<file path="config.mk">
export PLATFORM = asap7
export DESIGN_NAME = ndma_write_arb
export DESIGN_NICKNAME = d
export VERILOG_FILES = /design/src/rtl/ndma_write_arb.sv
export SDC_FILE = /design/constraint.sdc
export NUM_CORES = 1
export LEC_CHECK = 0
export BUFFER_PORTS_ARGS = -buffer_cell BUFx2_ASAP7_75t_R
export CORE_ASPECT_RATIO = 0.6
export CORE_MARGIN = 1
export CORE_UTILIZATION = 49
export CORNER = WC
export CTS_BUF_LIST = BUFx4_ASAP7_75t_R BUFx8_ASAP7_75t_R BUFx16f_ASAP7_75t_R
export CTS_CLUSTER_SIZE = 30
export DETAILED_ROUTE_END_ITERATION = 16
export GPL_TIMING_DRIVEN = 0
export PLACE_DENSITY = 0.85
export SLEW_MARGIN = 20
export SYNTH_ARGS = -nofsm -noshare
export SYNTH_HDL_FRONTEND = slang
export SYNTH_SLANG_ARGS = --single-unit
export TNS_END_PERCENT = 50
</file>
<file path="constraint.sdc">
# times in ps, capacitances in fF
create_clock -name clk_i -period 1380 [get_ports clk_i]
set_input_delay 138 -clock clk_i [delete_from_list [all_inputs] [get_ports clk_i]]
set_output_delay 138 -clock clk_i [all_outputs]
set_load 2 [all_outputs]
</file>
<file path="src/rtl/ndma_write_arb.sv">
// Round-robin arbiter sharing one NanoDMA write manager among NUM_CH channels.
// Optional watchdog: define NDMA_WARB_TIMEOUT_EN to enable timeout + sticky err_o.
module ndma_write_arb #(
  parameter int NUM_CH         = 4,
  parameter int TIMEOUT_CYCLES = 1024
) (
  input  logic                 clk_i,
  input  logic                 rst_i,
  input  logic [NUM_CH-1:0]    ch_req_i,
  input  logic [NUM_CH*32-1:0] ch_addr_i,
  input  logic [NUM_CH*32-1:0] ch_wdata_i,
  output logic [NUM_CH-1:0]    ch_gnt_o,
  output logic [NUM_CH-1:0]    ch_done_o,
  output logic                 wr_req_o,
  output logic [31:0]          wr_addr_o,
  output logic [31:0]          wr_wdata_o,
  input  logic                 wr_busy_i,
  output logic                 busy_o,
  output logic                 err_o
);

  localparam int PW = (NUM_CH > 1) ? $clog2(NUM_CH) : 1;

  typedef enum logic [1:0] {IDLE, ISSUE, WAIT_BUSY, WAIT_DONE} state_t;

  state_t          r_state;
  logic [PW-1:0]   r_ptr;
  logic [PW-1:0]   r_owner;
  logic            r_wr_req;
  logic [31:0]     r_addr;
  logic [31:0]     r_wdata;

  logic            w_any;
  logic [PW-1:0]   w_win;
  logic [PW-1:0]   w_j;
  logic [PW-1:0]   w_next_ptr;
  logic            w_tmo_hit;

  // First requester at or after the pointer, scanning upward with wrap.
  always_comb begin
    w_any = 1'b0;
    w_win = '0;
    w_j   = '0;
    for (int i = 0; i < NUM_CH; i++) begin
      w_j = PW'((int'(r_ptr) + i) % NUM_CH);
      if (!w_any && ch_req_i[w_j]) begin
        w_any = 1'b1;
        w_win = w_j;
      end
    end
  end

  assign w_next_ptr = (w_win == PW'(NUM_CH - 1)) ? '0 : w_win + 1'b1;

  // Grant and done are same-cycle strobes; masked so reset forces them low.
  assign ch_gnt_o   = (r_state == IDLE && w_any && !rst_i) ? (NUM_CH'(1) << w_win) : '0;
  assign ch_done_o  = (r_state == WAIT_DONE && !wr_busy_i && !rst_i) ? (NUM_CH'(1) << r_owner) : '0;
  assign wr_req_o   = r_wr_req;
  assign wr_addr_o  = r_addr;
  assign wr_wdata_o = r_wdata;
  assign busy_o     = (r_state != IDLE);

`ifdef NDMA_WARB_TIMEOUT_EN
  logic [31:0] r_cnt;
  logic        r_err;

  assign w_tmo_hit = (r_cnt == 32'(TIMEOUT_CYCLES - 1)) &&
                     (r_state == WAIT_BUSY || (r_state == WAIT_DONE && wr_busy_i));
  assign err_o     = r_err;

  always_ff @(posedge clk_i or posedge rst_i) begin
    if (rst_i) begin
      r_cnt <= '0;
      r_err <= 1'b0;
    end else begin
      if (r_state == ISSUE)
        r_cnt <= '0;
      else if (r_state == WAIT_BUSY || r_state == WAIT_DONE)
        r_cnt <= r_cnt + 32'd1;
      if (w_tmo_hit)
        r_err <= 1'b1;
    end
  end
`else
  logic w_unused_tmo;
  assign w_unused_tmo = ^TIMEOUT_CYCLES;
  assign w_tmo_hit    = 1'b0;
  assign err_o        = 1'b0;
`endif

  always_ff @(posedge clk_i or posedge rst_i) begin
    if (rst_i) begin
      r_state  <= IDLE;
      r_ptr    <= '0;
      r_owner  <= '0;
      r_wr_req <= 1'b0;
      r_addr   <= '0;
      r_wdata  <= '0;
    end else begin
      r_wr_req <= 1'b0;
      case (r_state)
        IDLE: if (w_any) begin
          r_addr   <= ch_addr_i[{w_win, 5'b0} +: 32];
          r_wdata  <= ch_wdata_i[{w_win, 5'b0} +: 32];
          r_owner  <= w_win;
          r_ptr    <= w_next_ptr;
          r_wr_req <= 1'b1;
          r_state  <= ISSUE;
        end
        ISSUE: r_state <= WAIT_BUSY;
        WAIT_BUSY: begin
          if (w_tmo_hit)      r_state <= IDLE;
          else if (wr_busy_i) r_state <= WAIT_DONE;
        end
        WAIT_DONE: begin
          // Completion outranks the watchdog when both land together.
          if (!wr_busy_i || w_tmo_hit) r_state <= IDLE;
        end
        default: r_state <= IDLE;
      endcase
    end
  end

endmodule
</file>
==> metrics.md, run 1 <==
| Metric | Value |
|---|---|
| Via density | around 7.3 |
| Final WS setup | roughly 650 ps |
| Total area of sequential cells | 26.9 um^2 |
| Row cnt | 38 |
| # resized after CTS | 0 |
| Fraction of layout cells with a size suffix above 1 | 61.3% |
| Hold Fails Final Rpt | 0 |
| Filler cells | between 1000 and 1500 |
| Critical Path Start Type | register |
| Iter 0 DRT Violations | ~280 |
| Maximum buffer depth of the clock tree | 2 |
| Commonest non-fill, non-tap cell in the layout | BUFx2 |
| Quantity of hold-fixing buffers added after cts | 0 |
| WP data required | approximately 1200 ps |
| Nets | between 1000 and 1500 |
| Overall Global Routing Usage | approximately 14% |
| Final Total Pwr | roughly 440 uW |
| Post-Syn Area | approximately 91 um^2 |
| Reg-to-reg slack, setup | between 800 and 900 ps |
| Tcrit/Tclk final | 53.1% |
| Commonest cells after routing, fill and taps aside | BUFx2 (397), OA211x2 (128), INVx1 (77), DFFASRHQNx1 (71), TIEHIx1 (71) |
| Vias in the first global route | roughly 8000 |
| Syn-to-layout area delta | 35.3% |
| Min-delay worst type | primary input to async pin |
| Hpwl dp | between 2000 and 2500 um |
| Clock skew | ~5.9 ps |
| Fin util | 68.4% |
| Critical path depth | 8 |
| Via count | 8826 |
| Avg WL per Cell | approximately 2.4 um |
| TritonCTS clock tree | done |
| Die W | around 20 um |
| Post-Place Worst Slack | about 720 ps |
| Drt pass-1 iters | 4 |
| Post-synthesis adder-cell area fraction | 0% |
| Setup_tns | 0 ps |
| Fmax | 1370 MHz |
| Worst VDD drop | 1.15 mV |
| Sequential-to-total area share from yosys stat | between 20% and 30% |
| Status | finished clean |
| CTS Root Cell | BUFx4 |
| Cell Pwr Density | ~3600 nW/um^2 |
| Core box area | around 180 um^2 |
| #FFs+latches synth | 71 |
| Endpoints failing setup | 0 |
| Slew Viols, Final | 0 |
| Final antenna-violating net count | 0 |
| Multi-input gate area | around 45 um^2 |
| Setup repair after global routing missed its margin | false |
| Minimum clock period | between 700 and 800 ps |
| CTS sink cnt | approximately 70 |
| CTS Buf Count | 9 |
| Reg2Reg Depth | 8 |
| Simple-gate share of the synthesized area | between 10% and 20% |
| Slowest stage cell, crit path | DFFASRHQNx1 |
| DRC viols | 0 |
| Crit path from | r_ptr[1] |
| Die extent in y | 12.5 um |
| Setup crit end kind | output pin |
| Diodes inserted | 0 |
| Routability cong. | ~0.6 |
| Clock transition at the registers of the reported paths | about 36 ps |
| Initial Util | around half |
| Xor/xnor share of the synthesized area | 0.177% |
| Routed wire length | 2900 um |
| Critical Path Most Common Cell | BUFx2 |
| Max cap viols | 0 |
| Max-slew headroom at the worst pin | roughly 69% |
| Post-Syn Area per Cell | 0.127 um^2 |
| CP Buf/Inv Count | 5 |
| Worst path top cell family by delay | buffers and inverters |
| Kind of critical path | register to output pin |
| Crit-path cells | INVx1, AOI221x1, OA21x2, BUFx2, BUFx2, OR4x1, INVx1, BUFx2 |
| Tightest Pin Transition | a little under 100 ps |
| Combinational family with the most area after synthesis | compound AO/OA/AOI/OAI gates |
| Post-CTS Setup Inserts | 0 |
| Clock latency on the worst-skew pair | 94 ps |
| Ys Warns | 1 |
| Largest net degree at the start of global routing | 31 |
| Io pins | 338 |
| Max FO, Critical Path | 10 |
| Worst EP arrival | about 600 ps |
| # H-tree levels | 3 |
| RR Startpoint | r_ptr[1] |
| Synth Instances | 712 |
| Max stage delay on crit path | 132 ps |
| DIE AREA | ~250 um^2 |
| Port buffer count | 336 |
| Fraction of the mapped netlist area in compound gates | about a third |
| First-pass GRT wire length | around 4300 um |
| Leakage | around 1300 nW |
| Distinct cells, synth | 25 |
| GR Overflow Total | 0 |
[synth_stat cells, drive strengths merged]
cell type	number	area, um^2
INV	78	3.41
AOI221	2	0.408
OR3	2	0.175
NOR2	3	0.262
DFFASRHQN	71	26.9
OR2	4	0.350
AO221	66	9.62
AO21	68	5.95
AOI21	1	0.117
AND3	4	0.350
AND4	2	0.204
AO211	1	0.233
AO22	1	0.131
XNOR2	1	0.160
BUF	136	14.9
NAND2	68	5.95
OA21	5	0.510
TIEHI	1	0.0437
AND2	66	5.77
OR4	2	0.204
OA211	128	14.9
TIELO	1	0.0437
OAI21	1	0.117
[worst reg2reg max path, delay by kind of cell, from the launching register on]
kind	cells	stage delay (ps)
AO/OA/AOI/OAI	4	180
buffers and inverters	4	199
flip-flops	1	127
[cell type report]
| class | count | share of cell area [%] |
|---|---|---|
| multi-input combinational | 425 | 37.0 |
| sequential | 71 | 21.9 |
| timing repair buffer | 338 | 20.5 |
| buffer | 136 | 12.1 |
| inverter | 78 | 2.81 |
| tie | 72 | 2.56 |
| tap | 76 | 1.80 |
| clock buffer | 11 | 0.973 |
| clock inverter | 5 | 0.321 |
[routing by layer]
layer | wire length [um] | share of wire (%) | global-route usage, % | up-vias
M7 | 0 | 0 | 0 | -
M6 | 0 | 0 | 0 | 0
M5 | 175 | 6.0 | 5.22 | 0
M4 | 559 | 19 | 8.16 | 191
M3 | 1120 | 39 | 22.7 | 933
M2 | 1050 | 36 | 33.5 | 4460
M1 | - | - | - | 3242
[logic make-up (layout without fill, tap and decap cells)]
| family | count (synthesis) | count (layout) |
|---|---|---|
| flip-flops | 71 | 71 |
| XOR/XNOR | 1 | 1 |
| other | 2 | 72 |
| buffers and inverters | 214 | 568 |
| AO/OA/AOI/OAI | 273 | 273 |
| AND/OR/NAND/NOR | 151 | 151 |
[final timing paths]
| check | to |
|---|---|
| max in group asynchronous | wr_wdata_o[25] |
| max | ch_gnt_o[0] |
| min reg2reg | r_state[0] |
| min in group clk_i | r_state[0] |
| max reg2reg | wr_wdata_o[20] |
| min | wr_req_o |
[registers in the layout, summed over array words and instances, names as in the netlist]
| register | cells |
|---|---|
| r_ptr | 2 |
| r_state | 2 |
| r_owner | 2 |
| wr_addr_o | 32 |
| wr_wdata_o | 32 |
| wr_req_o | 1 |
[stage by stage]
step           instance area [um^2]  cells  hold WS [ps]
2_1_floorplan                  93.8    782           110
3_3_place_gp                    121   1194           115
3_5_place_dp                    121   1196           117
4_1_cts                         123   1212          60.7
5_1_grt                         123   1212          56.1
6_report                        123   1212          61.8
[power breakdown]
part / leakage [nW] / internal (mW) / switching, mW
combinational: 1090 / 0.180 / 0.126
clock: 25.8 / 0.0134 / 0.0180
sequential: 189 / 0.0862 / 0.0179
No activity file was read; power rests on OpenSTA's default activity.
==> run 2: changes to the inputs <==
==> constraint.sdc (replaced) <==
# times in ps, capacitances in fF
create_clock -name clk_i -period 701 [get_ports clk_i]
set_input_delay 70.1 -clock clk_i [delete_from_list [all_inputs] [get_ports clk_i]]
set_output_delay 70.1 -clock clk_i [all_outputs]
set_load 2 [all_outputs]
==> metrics.md, run 2 (synthesis gave the netlist of run 1 again) <==
| Metric | Value |
|---|---|
| Avg WL per Cell | ~2.4 um |
| Maximum buffer depth of the clock tree | 2 |
| Final Total Pwr | ~870 uW |
| Hold Fails Final Rpt | 0 |
| Nets | between 1000 and 1500 |
| Drt pass-1 iters | 4 |
| Die extent in y | 12.5 um |
| Reg-to-reg slack, setup | 171 ps |
| Port buffer count | 336 |
| Status | finished clean |
| DIE AREA | between 200 and 250 um^2 |
| Placed Cells | ~1200 |
| Diodes inserted | 0 |
| Reg-to-reg endpoint | wr_wdata_o[20] |
| Setup repair after global routing missed its margin | false |
| Worst EP arrival | between 500 and 600 ps |
| Layout Cells excl Fill | roughly 1200 |
| Clock latency on the worst-skew pair | around 94 ps |
| Row cnt | 38 |
| M2 WL | between 1000 and 1500 um |
| Clock skew | approximately 6 ps |
| Filler cells | about 1000 |
| Crit path to | ch_gnt_o[0] |
| Iter 0 DRT Violations | ~280 |
| Endpoints failing setup | 0 |
| Min-delay worst type | primary input to async pin |
| Fraction of layout cells with a size suffix above 1 | between 60 and 70% |
| Cell Pwr Density | just over 7000 nW/um^2 |
| Initial Util | roughly half |
| CTS sink cnt | between 70 and 80 |
| First-pass GRT wire length | around 4300 um |
| Largest net degree at the start of global routing | 31 |
| Hpwl dp | ~2300 um |
| Fmax | 1500 MHz |
| Quantity of hold-fixing buffers added after cts | 1 |
| GR peak layer | M2 |
| M4 Use GR | around 8.1% |
| Max-slew headroom at the worst pin | approximately 70% |
| Final antenna-violating net count | 0 |
| Hold slack | 21.0 ps |
| Commonest non-fill, non-tap cell in the layout | BUFx2 |
| Tcrit/Tclk final | 94.9% |
| Post-CTS Setup Inserts | 0 |
| GR Overflow Total | 0 |
| CTS Buf Count | 9 |
| Via count | 8877 |
| Worst VDD drop | 2.25 mV |
| Overall Global Routing Usage | ~14% |
| RR Startpoint | r_ptr[1] |
| M3 usage | a little under a quarter |
| Reg2Reg Depth | 8 |
| TritonCTS clock tree | done |
| Routed wl M4 | 552 um |
| Setup crit end kind | output pin |
| Routability cong. | between 0.6 and 0.7 |
| Io pins | between 300 and 400 |
| Die W | a little under 20 um |
| Slew Viols, Final | 0 |
| Minimum clock period | approximately 660 ps |
| Commonest cells after routing, fill and taps aside | BUFx2 (399), OA211x2 (128), INVx1 (77), DFFASRHQNx1 (71), TIEHIx1 (71) |
| Clock transition at the registers of the reported paths | roughly 36 ps |
| Syn-to-layout area delta | 35.5% |
| Crit path from | r_ptr[1] |
| DRC viols | 0 |
| Max cap viols | 0 |
| Max FO, Critical Path | 10 |
| WP data required | about 630 ps |
| M3 WL post-DR | approximately 1100 um |
| Multi-input gate area | approximately 45 um^2 |
| Leakage | around 1300 nW |
| Critical Path Start Type | register |
| Grt M2 use | 33.6% |
| Kind of critical path | register to output pin |
| Vias in the first global route | between 8000 and 9000 |
| Tightest Pin Transition | 98.3 ps |
| Total area of sequential cells | around 27 um^2 |
| Routed wire length | approximately 2900 um |
| Via density | 7.31 |
| # H-tree levels | 3 |
| CTS Root Cell | BUFx4 |
| # resized after CTS | 0 |
| Core box area | between 150 and 200 um^2 |
==> run 2: through the flow <==
stage | setup TNS, ps | util, % | area [um^2] | setup slack [ps]
2_1_floorplan | 0 | - | 93.8 | 71.2
3_3_place_gp | -239 | 67.2 | 121 | -120
3_5_place_dp | 0 | 67.5 | 121 | 147
4_1_cts | 0 | 68.5 | 123 | 35.5
5_1_grt | 0 | 68.5 | 123 | 14.2
6_report | 0 | 68.5 | 123 | 36.1
==> run 2: power breakdown <==
part	switching (mW)	internal [mW]
clock network	0.0354	0.0263
logic	0.247	0.355
registers	0.0352	0.170
total	0.317	0.551
==> run 2: layout make-up <==
class / instances / share of cell area (%)
sequential: 71 / 21.9
clock inverter: 5 / 0.320
multi-input combinational: 425 / 37.0
clock buffer: 11 / 0.972
buffer: 136 / 12.1
inverter: 78 / 2.81
tie: 72 / 2.56
tap: 76 / 1.80
timing repair buffer: 340 / 20.6
==> run 2: worst max-delay path, stage by stage (launching register included) <==
cell and delay, ps:
DFFASRHQNx1 132, INVx1 49, AOI221x1 36, OA21x2 52, BUFx2 57, BUFx2 61
OR4x1 63, INVx1 15, BUFx2 31
==> run 2: metal layers <==
| metal | share of wire [%] | vias up |
|---|---|---|
| M5 | 6.3 | 0 |
| M4 | 19 | 210 |
| M7 | 0 | - |
| M6 | 0 | 0 |
| M2 | 36 | 4468 |
| M1 | - | 3246 |
| M3 | 38 | 953 |
==> run 2: how the worst min path moves through the flow <==
| stage | startpoint | end | slack (ps) | cells past startpoint |
|---|---|---|---|---|
| final | rst_i | wr_req_o | 21 | 3 |
| after global placement | wr_busy_i | r_state[0] | 107 | 2 |
| after floorplan | wr_busy_i | r_state[0] | 80 | 1 |
| after CTS | wr_busy_i | r_state[0] | 0.009 | 2 |
| after detailed placement | rst_i | wr_wdata_o[5] | 103 | 2 |
| after global routing | rst_i | wr_wdata_o[5] | 16 | 3 |
